<file path="src/rtl/mem_tx_streamer.sv">
// Streams a frame from the TX frame buffer to the MAC as a valid/ready byte stream,
// optionally zero-padding short frames; a 2-entry skid FIFO hides the read latency.
module mem_tx_streamer #(
   parameter int unsigned MIN_LEN = 60
) (
   input  logic        clk,
   input  logic        rstn,
   input  logic        start,
   input  logic [11:0] tx_len,
   input  logic        pad_en,
   input  logic        abort,
   output logic        mem_en,
   output logic [10:0] mem_addr,
   input  logic [7:0]  mem_rdata,
   output logic [7:0]  tx_data,
   output logic        tx_valid,
   output logic        tx_last,
   input  logic        tx_ready,
   output logic        busy,
   output logic        done
);

   typedef enum logic [1:0] {StIdle, StFetch, StPad, StDrain} stateT;

   localparam logic [11:0] MinLen = 12'(MIN_LEN);

   stateT stateQ, stateD;

   logic [11:0] lenQ, totalQ, rdCntQ, padCntQ, pushIdxQ;
   logic        inflightQ, doneQ;

   logic [1:0][7:0] fifoDataQ;
   logic [1:0]      fifoLastQ;
   logic            fifoWrQ, fifoRdQ;
   logic [1:0]      fifoCountQ;

   logic       pop, budgetOk, startOk, memEn, padPush, pushValid, pushLast;
   logic [7:0] pushData;
   logic [2:0] occ;

   assign tx_valid = (fifoCountQ != 2'd0);
   assign tx_data  = fifoDataQ[fifoRdQ];
   assign tx_last  = tx_valid & fifoLastQ[fifoRdQ];
   assign mem_en   = memEn;
   assign mem_addr = rdCntQ[10:0];
   assign busy     = (stateQ != StIdle);
   assign done     = doneQ;

   always_comb begin
      pop     = tx_valid & tx_ready;
      // Entries held plus the read in flight must leave a slot after this cycle's pop.
      occ      = {1'b0, fifoCountQ} + {2'b00, inflightQ};
      budgetOk = occ < (3'd2 + {2'b00, pop});
      startOk  = start && (tx_len != 12'd0) && (tx_len <= 12'd2048);
      stateD   = stateQ;
      memEn    = 1'b0;
      padPush  = 1'b0;
      unique case (stateQ)
         StIdle: begin
            if (startOk) stateD = StFetch;
         end
         StFetch: begin
            if (budgetOk) begin
               memEn = 1'b1;
               if (rdCntQ == lenQ - 12'd1) stateD = (totalQ > lenQ) ? StPad : StDrain;
            end
         end
         StPad: begin
            if (!inflightQ && budgetOk) begin
               padPush = 1'b1;
               if (padCntQ == totalQ - lenQ - 12'd1) stateD = StDrain;
            end
         end
         StDrain: begin
            if (pop && tx_last) stateD = StIdle;
         end
         default: stateD = StIdle;
      endcase
      if (abort) begin
         stateD  = StIdle;
         memEn   = 1'b0;
         padPush = 1'b0;
      end
      pushValid = (inflightQ | padPush) & ~abort;
      pushData  = inflightQ ? mem_rdata : 8'h00;
      pushLast  = (pushIdxQ == totalQ - 12'd1);
   end

   always_ff @(posedge clk or negedge rstn) begin
      if (!rstn) begin
         stateQ     <= StIdle;
         lenQ       <= '0;
         totalQ     <= '0;
         rdCntQ     <= '0;
         padCntQ    <= '0;
         pushIdxQ   <= '0;
         inflightQ  <= 1'b0;
         doneQ      <= 1'b0;
         fifoDataQ  <= '0;
         fifoLastQ  <= '0;
         fifoWrQ    <= 1'b0;
         fifoRdQ    <= 1'b0;
         fifoCountQ <= '0;
      end else begin
         stateQ    <= stateD;
         inflightQ <= memEn;
         doneQ     <= (stateQ == StDrain) & pop & tx_last & ~abort;
         if (stateQ == StIdle && startOk && !abort) begin
            lenQ     <= tx_len;
            totalQ   <= (pad_en && tx_len < MinLen) ? MinLen : tx_len;
            rdCntQ   <= '0;
            padCntQ  <= '0;
            pushIdxQ <= '0;
         end
         if (memEn) rdCntQ <= rdCntQ + 12'd1;
         if (padPush) padCntQ <= padCntQ + 12'd1;
         if (abort) begin
            fifoWrQ    <= 1'b0;
            fifoRdQ    <= 1'b0;
            fifoCountQ <= '0;
         end else begin
            if (pushValid) begin
               fifoDataQ[fifoWrQ] <= pushData;
               fifoLastQ[fifoWrQ] <= pushLast;
               fifoWrQ            <= ~fifoWrQ;
               pushIdxQ           <= pushIdxQ + 12'd1;
            end
            if (pop) fifoRdQ <= ~fifoRdQ;
            fifoCountQ <= fifoCountQ + {1'b0, pushValid} - {1'b0, pop};
         end
      end
   end

endmodule

</file>
<file path="config.mk">
export PLATFORM = ihp-sg13g2
export DESIGN_NAME = mem_tx_streamer
export DESIGN_NICKNAME = d
export VERILOG_FILES = /design/src/rtl/mem_tx_streamer.sv
export SDC_FILE = /design/constraint.sdc
export NUM_CORES = 1
export LEC_CHECK = 0
export BUFFER_PORTS_ARGS = -buffer_cell sg13g2_buf_2
export CORE_ASPECT_RATIO = 2
export CORE_MARGIN = 24
export CORE_UTILIZATION = 54
export CTS_CLUSTER_DIAMETER = 50
export DETAILED_ROUTE_END_ITERATION = 12
export PLACE_DENSITY = 0.81
export SETUP_SLACK_MARGIN = 0.3
export SYNTH_ARGS = -nofsm -noshare
export SYNTH_HDL_FRONTEND = slang
export SYNTH_SLANG_ARGS = --single-unit
</file>
<file path="constraint.sdc">
create_clock -name clk -period 1.5 [get_ports clk]
set_clock_uncertainty 0.05 [all_clocks]
set_input_delay 0.3 -clock clk [delete_from_list [all_inputs] [get_ports clk]]
set_output_delay 0.3 -clock clk [all_outputs]
set_load 0.05 [all_outputs]
</file>
* Word level (Yosys, flattened, before mapping)
Cells that the tools add are included.
Word-level totals: logic and storage cells 112, register bits after elaboration 86, output and inout port bits 24
Cells by class: mux-type cells 38, bitwise gates (word level) 10, equality and inequality tests 12, $lt $le $gt $ge 7, reductions and logical operators 20, $add $sub $neg 11
Operators by type and width (count):
- $mux W12 | 7
- $add A12 B1 Y12 const B | 3
- $eq A12 B12 Y1 | 3
- $sub A12 B1 Y12 const B | 3
- $mux W8 | 4
- $ne A3 B3 Y1 const B | 6
- $bwmux W16 | 1
- $mux W2 | 8
- $mux W1 | 14
- $gt A12 B12 Y1 | 1
- $le A12 B12 Y1 const B | 1
- $lt A12 B6 Y1 const B | 1
- $reduce_bool A12 Y1 | 1
- $reduce_bool A2 Y1 | 6
- $sub A12 B12 Y12 | 1
- $demux W8 S1 | 1
- $logic_and A1 B1 Y1 | 8
- $pmux W2 S4 | 1
- $and A1 B1 Y1 | 6
- $reduce_and A6 Y1 | 1
- $eq A2 B2 Y1 const B | 2
- $lt A1 B2 Y1 const B | 2
- $add A2 B1 Y3 | 1
- $add A2 B1 Y3 const A | 1
- other kinds (12) | 15

* Depth between registers and ports, before layout
Gate-level depths: netlist of the first run.
word-level depth 13, mapped depth 10, depth with buffers taken out 9

* Worst setup path before layout of the first run
Ideal clock, no wire load.
path kind reg-to-reg, start point reg fifoCountQ[1], end point reg stateQ[0], data arrival time 1413 ps, path buffers 1, setup slack -82 ps, clock period less this slack 1582 ps, stages on the path, launching flop included 10, cells stage by stage dfrbpq_1 buf_1 or2_1 and2_1 nand3_1 nand2_1 a21oi_1 a221oi_1 nor2_1 a21o_1
Between the ends: elaborated cells on any way between the ends 12, classes of those cells 2 x add/sub; 1 x order compare; 3 x eq/ne; 2 x bitwise; 4 x reduce/logical
RTL lines:
- start: declaration | line 35 | logic [1:0] fifoCountQ;
- start signal: assignment | line 129 | fifoCountQ <= fifoCountQ + {1'b0, pushValid} - {1'b0, pop};
- $reduce_bool A2 Y1 | line 41 | assign tx_valid = (fifoCountQ != 2'd0);
- via tx_valid | line 16 | output logic tx_valid,
- $and A1 B1 Y1 | line 43 | assign tx_last = tx_valid & fifoLastQ[fifoRdQ];
- via tx_last | line 17 | output logic tx_last,
- $logic_and A1 B1 Y1 | line 75 | if (pop && tx_last) stateD = StIdle;
- $ne A3 B3 Y1 (no source line)
- $reduce_and A6 Y1 (no source line)
- end signal: assignment | line 91 | stateQ <= StIdle;
- end signal: assignment | line 105 | stateQ <= stateD;
- end: declaration | line 27 | stateT stateQ, stateD;
The timed path passes the listed nets, and every way through them passes these cells. A chain may end at the register's enable or synchronous reset.

* Worst setup path after layout of the first run
start point reg lenQ[1], end point reg stateQ[1]
Between the ends: word-level cells in the longest chain between the ends 5, elaborated cells on any way between the ends 8, classes of those cells 3 x add/sub; 4 x eq/ne; 1 x reduce/logical
Ends and longest elaborated chain:
- start: declaration | line 29 | logic [11:0] lenQ, totalQ, rdCntQ, padCntQ, pushIdxQ;
- start signal: assignment | line 109 | lenQ <= tx_len;
- $sub A12 B12 Y12 | line 71 | if (padCntQ == totalQ - lenQ - 12'd1) stateD = StDrain;
- $sub A12 B1 Y12 | line 71
- $eq A12 B12 Y1 | line 71
- $ne A3 B3 Y1 (no source line)
- $reduce_and A6 Y1 (no source line) (*)
Mark *: on every way between the ends. The rest lies on a longest branch, timed or not.

==> results.md, run 1 <==
- The flow ran to the end, but the final reports show violations.
- The checks that failed: max-fanout violations, negative setup slack.
- Of the total synthesized cell area, the portion taken by AND, OR, NAND and NOR gates is 0.232.
- Averaged over all synthesized cells, the footprint is 15.3 sq um.
- The total half-perimeter wirelength after legalization and detailed placement is between 15000 and 20000 um.
- The flip-flop and latch count after synthesis is 80.
- The routed layout has slightly below 6000 vias.
- The width of the die is about 140 um.
- The initial utilization of the core area, before any placement, comes to 0.557.
- For this run, the number of Yosys warnings is 1.
- The design draws approximately 10000 uW.
- For this run, the share of the core covered by cells in the final layout is 0.785.
- By startpoint and endpoint, the worst setup path is classified as flip-flop to flip-flop.
- The final-layout fill cell count is 581.
- The number of nets produced by synthesis is around 640.
- The area added between synthesis and finish is 41.0%.
- Entering global routing, the biggest net connects 17 pins.
- The startpoint type of the worst setup path is a flip-flop.
- The slew at the pin closest to its max-slew limit is around 0.29 ns.
- After clock tree synthesis, the flow added hold-fix buffers numbering 0.
- The mux share of post-synthesis cell area is 0.0984.
- The detailed router finished its first iteration with ~570 violations.
- Setup repair after global routing could not meet its margin everywhere.
- The remaining max-slew budget at the tightest pin is 0.886.
- The count of final max-slew check failures was 0.
- The CTS sink count is 80.
- The number of levels in the clock H-tree is 4.
- The vertical die dimension is 235 um.
- In the routed design, unresolved DRC markers number 0.
- The final-layout setup total negative slack is -0.915 ns.
- The average via count per standard cell is just under 7.
- Input and output buffers added on the ports amount to just under 50.
- The via count of the first global-routing pass was between 5000 and 6000.
- After detailed routing, the average wire length per cell comes to approximately 32 um.
- 50 I/O pins were placed.
- The number of violations of the max-capacitance limit is 0.
- The sequential element share of the synthesized area is 0.417.
- The path class of the tightest hold or removal check is input pin to flip-flop.
- The antenna diode count is 0.
- Summed over all layers, the global routing overflow is 0.
- The routed wire length is 27500 um.
- The shortest period the worst path allows is between 1.5 and 2 ns.
- The worst-case IR drop observed on VDD is 0.00770 V.
- Counting the buffers created by CTS gives 17.
- The maximum cell stage delay along the critical path is ~0.22 ns.
- The count of nets left with antenna violations once routing finished came out at 0.
- In this run the worst path has a maximum fanout of 7.
- The die covers approximately 33000 sq um.
- The core region is approximately 17000 sq um.
- Synthesis produced a netlist whose cell count is between 600 and 700.
- The fraction of synthesized cell area in xor and xnor cells is 0.0571.
- Among the stages of the critical path, the cell type that occurs most often is sg13g2_buf_2.
- For this run, the leading register cell type out of synthesis is sg13g2_dfrbpq_1.
- The floorplan has 48 rows.
- The critical path's top delay family is simple AND/OR/NAND/NOR gates.
- The number of endpoints with negative hold slack in the final report is 0.
- The initial antenna violation count was 0.
- The buffers plus inverters on the worst setup path is 3.
- The complex-gate fraction of the synthesized area is 0.118.
- The first-pass GRT wire length is 36200 um.
- The tree is rooted in a sg13g2_buf_8.
- The final-report setup violation count is 7.
- In the global route stage, overall resource usage came out at 0.0989.
- TritonCTS built the clock tree.
- The area of the mapped netlist is 9410 sq um.
- The critical path data arrival time is around 1.9 ns.
- In the final layout, the share of cells above drive strength 1 is 0.267.
- The max-fanout violation count came to 1.
- The total power density per cell area is 786 nW/um^2.
- The worst setup margin is -0.256 ns.
- After clock tree synthesis, the clock-pin slew on the worst setup and hold paths is 0.03 ns.
- The count of cell types in the netlist is 33.
- The longest clock path from root to sink contains 2 buffers.
- Derived from the worst setup path, the maximum achievable clock frequency is around 570 MHz.
- Clock latency on the worst-skew pair, taken at its later pin, is around 0.31 ns.
- STA classifies the critical path endpoint as a flip-flop.
- The leakage power summed over all cells is ~0.37 uW.
- Traced cell by cell, the critical path runs through buf_1, nor4_2, buf_2, and2_1, nor2b_2, xor2_1, nand3_1, a221oi_1, buf_2, a22oi_1, nor2_1.
- The number of nets in the final layout is just under 900.
- The required time at the endpoint of the critical path is roughly 1.6 ns.
- The slowest stage of the critical path belongs to the cell sg13g2_dfrbpq_2.
- The final critical-path share of the clock period is 1.17.
- The number of detailed-route iterations in the first pass is 5.
- At the end of routability-driven placement, the weighted congestion stood at between 0.5 and 0.6.
- Across the placement rows, the number of tap cells is 0.
- By area, the combinational part of the netlist is dominated by simple AND/OR/NAND/NOR gates.
-- where the power goes --
part / total (uW) / switching [uW] / internal [uW]
registers: 3840 / 347 / 3500
clock network: 2480 / 770 / 1710
logic: 4100 / 2130 / 1970
-- repair_timing --
| item | CTS | global route |
|---|---|---|
| resized for setup | 128 | 45 |
| setup endpoints to repair | 89 | 93 |
| setup buffers | 39 | 41 |
| pin swaps | 43 | 31 |
-- layer usage --
layer	vias up	GRT usage	wire length [um]
Metal5	-	0	48
Metal2	2775	0.288	14300
Metal4	9	0.0172	4020
Metal1	2623	-	-
Metal3	504	0.113	9200
-- path summary, 6_finish.rpt --
kind                                         from                endpoint  slack [ns]  cells after the start
setup / recovery              lenQ[1]$_DFFE_PN0P_   stateQ[1]$_DFFE_PN0P_       -0.26                     11
hold / removal                              abort   stateQ[1]$_DFFE_PN0P_        0.13                      2
setup reg to reg              lenQ[1]$_DFFE_PN0P_   stateQ[1]$_DFFE_PN0P_       -0.26                     11
hold reg to reg            rdCntQ[11]$_DFFE_PN0P_  rdCntQ[11]$_DFFE_PN0P_        0.26                      1
max in group asynchronous                    rstn     lenQ[0]$_DFFE_PN0P_        0.69                      3
min in group asynchronous                    rstn   rdCntQ[0]$_DFFE_PN0P_        0.18                      1
-- flip-flops by register name (all words and copies together), names as in the netlist, 2 cells and up --
| register | count |
|---|---|
| padCntQ | 12 |
| rdCntQ | 12 |
| fifoLastQ | 2 |
| stateQ | 2 |
| pushIdxQ | 12 |
| fifoCountQ | 2 |
| fifoDataQ | 16 |
| lenQ | 12 |
| totalQ | 6 |
-- synth_stat cells (5+ instances only) --
cell type / n / area, sq um
sg13g2_nand3_1: 23 / 209
sg13g2_a21o_1: 7 / 88.9
sg13g2_nand4_1: 12 / 131
sg13g2_nand2_1: 40 / 290
sg13g2_a21oi_1: 38 / 345
sg13g2_xnor2_1: 18 / 261
sg13g2_and3_1: 5 / 63.5
sg13g2_mux2_1: 51 / 925
sg13g2_o21ai_1: 65 / 590
sg13g2_xor2_1: 19 / 276
sg13g2_nor4_1: 9 / 98.0
sg13g2_buf_1: 38 / 276
sg13g2_and2_1: 34 / 308
sg13g2_buf_2: 15 / 136
sg13g2_nor3_1: 17 / 154
sg13g2_inv_1: 23 / 125
sg13g2_dfrbpq_1: 80 / 3920
sg13g2_nand2b_1: 13 / 118
sg13g2_nor2b_1: 16 / 145
sg13g2_nor2_1: 55 / 399
-- cell families (layout without fill, tap and decap cells) --
logic type,Yosys count,in the layout
AO/OA/AOI/OAI,117,117
XOR/XNOR,37,37
buffers and inverters,85,327
flip-flops,80,80
multiplexers,51,51
AND/OR/NAND/NOR,243,243
-- metrics by stage --
stage                     hold slack (ns)  cells  area (sq um)  setup slack, ns
after CTS                          0.0925    814         12600           -0.100
after global placement              0.249    743         10600           -0.163
final                               0.134    855         13300           -0.256
after detailed placement            0.260    743         10600           -0.250
after global routing                0.112    855         13300           -0.304
after floorplan                     0.231    613          9740           0.0342
-- final cells by class --
type,count,area (sq um),area share
inverters,23,132,0.00999
multi-input cells,448,5030,0.379
flip-flops and latches,80,3960,0.298
repair buffers,272,3290,0.248
clock buffers,32,858,0.0647
-- cell usage in the layout (no fill, tap or decap), types with 23 or more instances in the layout --
| cell | instances |
|---|---|
| sg13g2_o21ai_1 | 65 |
| sg13g2_buf_1 | 165 |
| sg13g2_mux2_1 | 51 |
| sg13g2_nand3_1 | 23 |
| sg13g2_dfrbpq_1 | 60 |
| sg13g2_buf_16 | 32 |
| sg13g2_nor2_1 | 44 |
| sg13g2_a21oi_1 | 30 |
| sg13g2_buf_8 | 32 |
| sg13g2_nand2_1 | 32 |
| sg13g2_buf_2 | 64 |
| sg13g2_and2_1 | 25 |
No activity file was read; power rests on OpenSTA's default activity.
==> inputs of run 2 (changes only) <==
CORE_UTILIZATION = 45   (was 54)
PLACE_DENSITY = 0.7   (was 0.81)
==> run 2 against run 1 <==
  * The flow still finishes with violations (max-fanout violations, negative setup slack)
  * Flip-flop and latch count unchanged
  * Sequential power fell by 1%
  * Clock power about the same
  * Maximum frequency increased by 5.9%
  * Largest cell class unchanged
  * Largest power group unchanged
  * Highest routed layer is now Metal4
==> results.md, run 2 (same netlist as run 1, synthesis figures left out) <==
- The tightest hold margin is 0.146 ns.
- Along the worst hold path, the cell count comes to 2.
- The remaining max-slew budget at the tightest pin is 0.900.
- Setup repair after global routing could not meet its margin everywhere.
- Summing internal, switching and leakage power gives between 10000 and 15000 uW.
- In this run the remaining antenna-violating nets after routing total 0.
- The worst setup path is launched from a flip-flop.
- The internal portion of the total power is between 7000 and 8000 uW.
- Across the run, the number of max-cap violations was 0.
- The initial cell density of the core is 0.461.
- Data on the critical path arrives at its endpoint at between 1.5 and 2 ns.
- CTS built an H-tree with a depth of 4.
- The region available for standard cell placement spans a little over 20000 sq um.
- Dividing total power by cell area gives a power density of just under 800 nW/um^2.
- During placement, the flow inserted port buffers numbering 49.
- The average wire per cell in the routed design is 28.0 um.
- The register with the highest flop count is fifoDataQ.
- The routed via count is around 5400.
- The filler cells instantiated in the layout total 940.
- The total overflow left after global routing is 0.
- Derived from the worst setup path, the maximum achievable clock frequency is just over 600 MHz.
- The combinational cell fraction of total power is 0.390.
- The count of final max-slew check failures is 0.
- The via count of the first global-routing pass is between 4000 and 5000.
- The initial antenna violation count is 0.
- The total half-perimeter wirelength after legalization and detailed placement is 16500 um.
- The worst register-to-register path begins at lenQ[1]$_DFFE_PN0P_.
- The register with the most flip-flops in the layout has 16 of them.
- The largest net degree at the start of global routing is 17.
- The flow ran to the end, but the final reports show violations.
- The slew at the pin closest to its max-slew limit is 0.250 ns.
- The share of total power dissipated in the clock network is 0.240.
- The worst-case vdd ir drop is 0.00699 V.
- The die is about 150 um wide.
- The flow inserted 0 tap cells.
- For this run, design rule violations remaining after detail routing come to 0.
- Summing all multi-input logic gate instances after layout gives 5020 sq um.
- The tree is rooted in a sg13g2_buf_8.
- In the detailed route, the total length drawn on Metal3 is 7800 um.
- Leaving out fill and tap cells, the most frequent cells in the layout are sg13g2_buf_1, sg13g2_o21ai_1, sg13g2_buf_2.
- TritonCTS built the clock tree.
- The worst min-delay path category is input pin to flip-flop.
- For this run, the detailed router's first-pass iteration total came to 4.
- The max-fanout violation count was 1.
- The portion of total power attributed to sequential cells is 0.370.
- Subtracting the final worst setup slack from the clock period gives approximately 1.7 ns.
- The capturing point of the worst reg2reg path is stateQ[0]$_DFFE_PN0P_.
- The antenna diode count is 0.
- Wire segments on Metal4 add up to roughly 2200 um in the final route.
- The average via count per standard cell is 6.42.
- The net count of the finished layout is 861.
- The startpoint of the worst hold path is abort.
- The final critical-path share of the clock period is 1.11.
- Leaving out fill and tap cells, the most frequent cell in the layout is sg13g2_buf_1.
- The switching power is between 3000 and 4000 uW.
- The layout cell share with drive strength beyond 1 is 0.283.
- STA classifies the critical path endpoint as a flip-flop.
- The sequential cell area in the final layout is between 3000 and 4000 sq um.
- The congestion estimate from routability-driven global placement came to approximately 0.51.
- Once routing completed, OpenROAD measured the worst setup slack at -0.158 ns.
- The first global-routing pass estimated 34700 um of wire.
- The CTS sink count is 80.
- The number of placement rows is 53.
- The latest clock arrival within the worst-skew pair is roughly 0.30 ns.
- The sink of the worst hold path is stateQ[1]$_DFFE_PN0P_.
- The required time at the endpoint of the critical path is 1.64 ns.
- The worst register-to-register path has a setup slack of -0.16 ns.
- The initial DRC count is a little under 500.
- The floorplan step set the die height to 252 um.
- The number of endpoints with negative hold slack in the final report came to 0.
- The critical setup path kind is flip-flop to flip-flop.
- For the worst flop-to-flop path, the logic depth is 11.
- The wire length on Metal2 is around 14000 um.
- The pre-CTS setup slack is -0.146 ns.
- For this design the static power due to leakage is between 0.5 and 0.6 uW.
- The final-report setup violation count is 4.
- In this run the deepest clock path goes through 2 buffers.
- The I/O pin count is 50.
- The global-route usage over all layers is 0.0825.
- The final reports fail on max-fanout violations, negative setup slack.
- The post-layout instance area is 13300 sq um.
- Of the total power, the share spent switching nets is 0.295.
- After detailed routing, the total wire length is between 20000 and 25000 um.
- The area added between synthesis and finish is 41.0%.
- In this run the cell area measured after placement is between 10000 and 15000 sq um.
- The clock transition at the register clock pins on the worst setup and hold paths after CTS is around 0.030 ns.
- In this run the worst path has a maximum fanout of 5.
- The number of buffers created by CTS is 17.
- The total die area is roughly 38000 sq um.
==> run 2: cell count changes in the layout (fill, tap and decap cells not counted), moves of 2 or more <==
cell,before,now
sg13g2_dfrbpq_2,20,18
sg13g2_buf_4,11,14
sg13g2_buf_16,32,26
sg13g2_dfrbpq_1,60,62
sg13g2_buf_8,32,49
sg13g2_nor2_1,44,39
sg13g2_nor2_2,11,16
sg13g2_buf_1,165,145
sg13g2_nor2b_1,8,11
sg13g2_nor2b_2,10,7
==> run 2: worst max-delay path: stages, from the launching register on <==
cell and delay, ns:
sg13g2_dfrbpq_2 0.20, sg13g2_buf_4 0.10, sg13g2_nor4_2 0.22, sg13g2_buf_2 0.15
sg13g2_xor2_1 0.12, sg13g2_a21oi_1 0.08, sg13g2_a21oi_1 0.10, sg13g2_nand3_1 0.09
sg13g2_a221oi_1 0.15, sg13g2_buf_2 0.13, sg13g2_nor2_1 0.04, sg13g2_a21o_1 0.10
==> run 2: worst max-delay path by stage <==
stage	endpoint	cells past startpoint	start
2_1_floorplan	stateQ[0]$_DFFE_PN0P_	9	lenQ[1]$_DFFE_PN0P_
3_3_place_gp	padCntQ[1]$_DFFE_PN0P_	9	tx_len[9]
3_5_place_dp	rdCntQ[1]$_DFFE_PN0P_	10	tx_len[9]
4_1_cts	stateQ[0]$_DFFE_PN0P_	10	totalQ[1]$_DFFE_PN0P_
5_1_grt	stateQ[0]$_DFFE_PN0P_	9	lenQ[1]$_DFFE_PN0P_
6_report	stateQ[0]$_DFFE_PN0P_	11	lenQ[1]$_DFFE_PN0P_
==> run 2: what timing repair did <==
action	CTS	global route
pin swaps	55	52
setup endpoints to repair	85	94
cloned	0	0
hold buffers	0	0
resized for setup	130	60
hold endpoints to repair	0	0
setup buffers	56	18
==> run 2: layout make-up <==
class                           count  share of cell area
Clock buffer                       32              0.0647
Inverter                           23             0.00985
Multi-Input combinational cell    448               0.378
Sequential cell                    80               0.298
Timing Repair Buffer              265               0.249
==> run 2: metal layers <==
metal   part of all wire  vias up  global-route usage
Metal1                 -     2622                   -
Metal2              0.58     2532               0.240
Metal3              0.33      292              0.0937
Metal4             0.091        0              0.0116
Metal5                 0        -                   0
==> run 2: power by group through the flow <==
stage / Sequential, uW / Clock, uW / Combinational [uW]
after floorplan: 3610 / 0 / 2590
after global placement: 3780 / 0 / 3100
after detailed placement: 3790 / 0 / 3190
after CTS: 3780 / 2470 / 3670
after global routing: 3840 / 2580 / 4320
final: 3800 / 2460 / 4000
==> run 2: stage by stage <==
stage	instances	util	setup TNS, ns
2_1_floorplan	613	-	0
3_3_place_gp	742	0.519	-3.33
3_5_place_dp	742	0.519	-4.24
4_1_cts	830	0.623	-0.449
5_1_grt	848	0.651	-1.29
6_report	848	0.651	-0.506
==> inputs of run 3 (changes only) <==
CORE_ASPECT_RATIO = 1.1   (was 2)
TNS_END_PERCENT = 1   (was not set)
==> run 3 against run 2 <==
  * The run still ends with max-fanout violations, negative setup slack unresolved
  * Critical path type unchanged
  * Power shrank 4.0%
  * Via count decreased by 10%
  * Global-route usage fell by 0.81 points
  * Combinational power decreased by 9.8%
  * Count of clock-buffer cells in the layout did not move
==> results.md, run 3 (same netlist as run 1, synthesis figures left out) <==
- After detailed routing, the total wire length is roughly 20000 um.
- Timing would allow up to slightly above 600 MHz.
- The area added between synthesis and finish is 30.2%.
- The layout cell share with drive strength beyond 1 is 0.230.
- The I/O pin count is 50.
- The tree built by TritonCTS fans out to 80 sinks.
- The first-pass GRT wire length is between 30000 and 40000 um.
- For this block, the via count after detailed routing is ~4900.
- The depth of the worst register-to-register path is 8.
- The startpoint of the lowest-slack register-to-register path is totalQ[1]$_DFFE_PN0P_.
- The initial cell density of the core is 0.463.
- The critical setup path kind is flip-flop to flip-flop.
- The width of the die is roughly 190 um.
- The largest net degree at the start of global routing is 17.
- In this run the static leakage power is a little over 0.6 uW.
- Of the available clock period, the critical path in the final layout requires 1.08.
- Row generation in the floorplan step produced 39 rows.
- The worst register-to-register path ends at fifoLastQ[0]$_DFFE_PN0P_.
- The final-layout fill cell count is between 1000 and 1500.
- The placer congestion estimate is slightly above 0.5.
- The smallest clock period supported by the final layout is computed as around 1.6 ns.
- The worst hold path depth is 3.
- The overall overflow remaining after global route is 0.
- STA classifies the critical path startpoint as a flip-flop.
- The library cell used most frequently in the layout, excluding fill and tap cells, is sg13g2_buf_1.
- The number of buffers created by CTS is 17.
- The clock transition at the register clock pins on the worst setup and hold paths after CTS is 0.03 ns.
- The register with the most flip-flops in the layout has 16 of them.
- The count of buffers inserted at the top-level ports is between 40 and 50.
- The setup check on the worst reg-to-reg path leaves a slack of -0.12 ns.
- No sink is reached through more buffers than the 2 on the longest clock path.
- The initial antenna violation count was 0.
- For this run, the total global-route usage over all layers was measured as 0.0744.
- The number of levels in the clock H-tree is 4.
- The critical path data arrival time is between 1.5 and 2 ns.
- The total half-perimeter wirelength after legalization and detailed placement is 15200 um.
- After detailed routing, the number of remaining DRC violations is 0.
- The post-layout instance area is approximately 12000 sq um.
- The count of cells in the finished layout, fillers not included, comes to between 700 and 800.
- The number of hold buffers added after CTS was 0.
- The pre-CTS setup slack is -0.183 ns.
- Along the worst path, the maximum fanout reaches 8.
- The region available for standard cell placement spans 20300 sq um.
- The number of endpoints with negative hold slack in the final report is 0.
- Dividing total power by cell area gives a power density of 805 nW/um^2.
- The max-fanout violation count came to 1.
- At the end of the flow, the number of nets in the layout was roughly 800.
- Total power for the finished layout comes to 9860 uW.
- The number of detailed-route iterations in the first pass is 4.
- The sum of Metal3 wire segment lengths after detailed routing is between 7000 and 8000 um.
- The placed cell count is 745.
- The Metal4 wire length is around 1100 um.
- In this run, the number of DRC markers left after iteration 0 of detailed routing was between 300 and 400.
- In the post-route analysis, the smallest setup slack over all paths is -0.118 ns.
- For this floorplan the total number of well-tap instances is 0.
- For the worst setup path, the data required time is between 1.5 and 2 ns.
- Max-cap violations in this run came to 0.
- The count of final max-slew check failures is 0.
- Setup repair after global routing could not meet its margin everywhere.
- The slew at the pin closest to its max-slew limit is ~0.23 ns.
- The worst-case vdd ir drop is ~0.011 V.
- The tightest hold margin is between 0.15 and 0.2 ns.
- The vertical die dimension is 200 um.
- The via count of the first global-routing pass was a little under 5000.
- The clock reaches the later pin of the worst-skew pair after between 0.2 and 0.3 ns.
- Setup violations remaining at the end of the flow were counted as 4.
- CTS placed an instance of sg13g2_buf_8 at the clock tree root.
- The final reports fail on max-fanout violations, negative setup slack.
- TritonCTS built the clock tree.
- The number of antenna diodes in the final layout is 0.
- The sort of element at the end of the critical path is a flip-flop.
- After detailed routing, the number of vias per cell comes to approximately 6.2.
- The remaining max-slew budget at the tightest pin is 0.908.
- The total die area is 37100 sq um.
- The path with the worst hold slack has its endpoint at totalQ[0]$_DFFE_PN0P_.
- In the layout the commonest cells are sg13g2_buf_1, sg13g2_dfrbpq_1, sg13g2_o21ai_1.
- The worst min-delay path category is input pin to flip-flop.
- In this run the remaining antenna-violating nets after routing total 0.
- In the final routing, the length of wire on Metal2 measures 11500 um.
- The worst hold path begins at tx_len[0].
- The flow ran to the end, but the final reports show violations.
- Dividing the detail-routed wire length by the instance count gives roughly 26 um.
- Counting flops per register, the top entry is fifoDataQ.
- The area after detailed placement is ~11000 sq um.
- The detailed router used layers up to and including Metal5.
-- run 3: changes by cell type in the layout (fill, tap and decap cells not counted), sizes merged --
| cell | previous run | this run |
|---|---|---|
| buf | 297 | 230 |
-- run 3: worst max-delay path by stage --
stage                           from                       end  slack, ns  cells past startpoint
3_3_place_gp               tx_len[9]     rdCntQ[9]$_DFFE_PN0P_      -0.11                     10
5_1_grt          lenQ[1]$_DFFE_PN0P_     stateQ[1]$_DFFE_PN0P_      -0.23                     11
4_1_cts        totalQ[0]$_DFFE_PN0P_     stateQ[0]$_DFFE_PN0P_       -0.1                     10
2_1_floorplan    lenQ[1]$_DFFE_PN0P_     stateQ[0]$_DFFE_PN0P_       0.03                      9
3_5_place_dp               tx_len[9]     rdCntQ[4]$_DFFE_PN0P_      -0.18                     10
6_report       totalQ[1]$_DFFE_PN0P_  fifoLastQ[0]$_DFFE_PN0P_      -0.12                      8
-- run 3: area by class of cell --
type | count | area, sq um | area share
Multi-Input combinational cell | 448 | 4930 | 0.402
Sequential cell | 80 | 3940 | 0.322
Timing Repair Buffer | 198 | 2390 | 0.195
Inverter | 23 | 131 | 0.0107
Clock buffer | 32 | 858 | 0.0701
-- run 3: critical path, cell delays in order (launching register included) --
cell	delay, ns
sg13g2_dfrbpq_2	0.22
sg13g2_buf_1	0.09
sg13g2_nor4_2	0.20
sg13g2_and2_2	0.17
sg13g2_mux2_1	0.16
sg13g2_o21ai_1	0.12
sg13g2_nand4_1	0.22
sg13g2_nor3_2	0.13
sg13g2_mux2_1	0.13
-- run 3: repair_timing --
action	CTS	global route
setup buffers	2	2
setup endpoints to repair	90	94
resized for setup	106	26
pin swaps	55	42
-- run 3: metrics by stage --
stage,setup TNS [ns],util
6_report,-0.405,0.603
2_1_floorplan,0,-
3_5_place_dp,-6.39,0.517
3_3_place_gp,-3.62,0.517
4_1_cts,-0.263,0.592
5_1_grt,-0.845,0.603
-- run 3: report_power, final --
part	switching [uW]	internal (uW)
Combinational	1780	1830
Sequential	306	3480
Clock	751	1710
-- run 3: routing by layer --
metal | GRT usage | vias to the layer above
Metal5 | 0 | -
Metal4 | 0.00303 | 2
Metal3 | 0.102 | 166
Metal2 | 0.204 | 2241
Metal1 | - | 2469
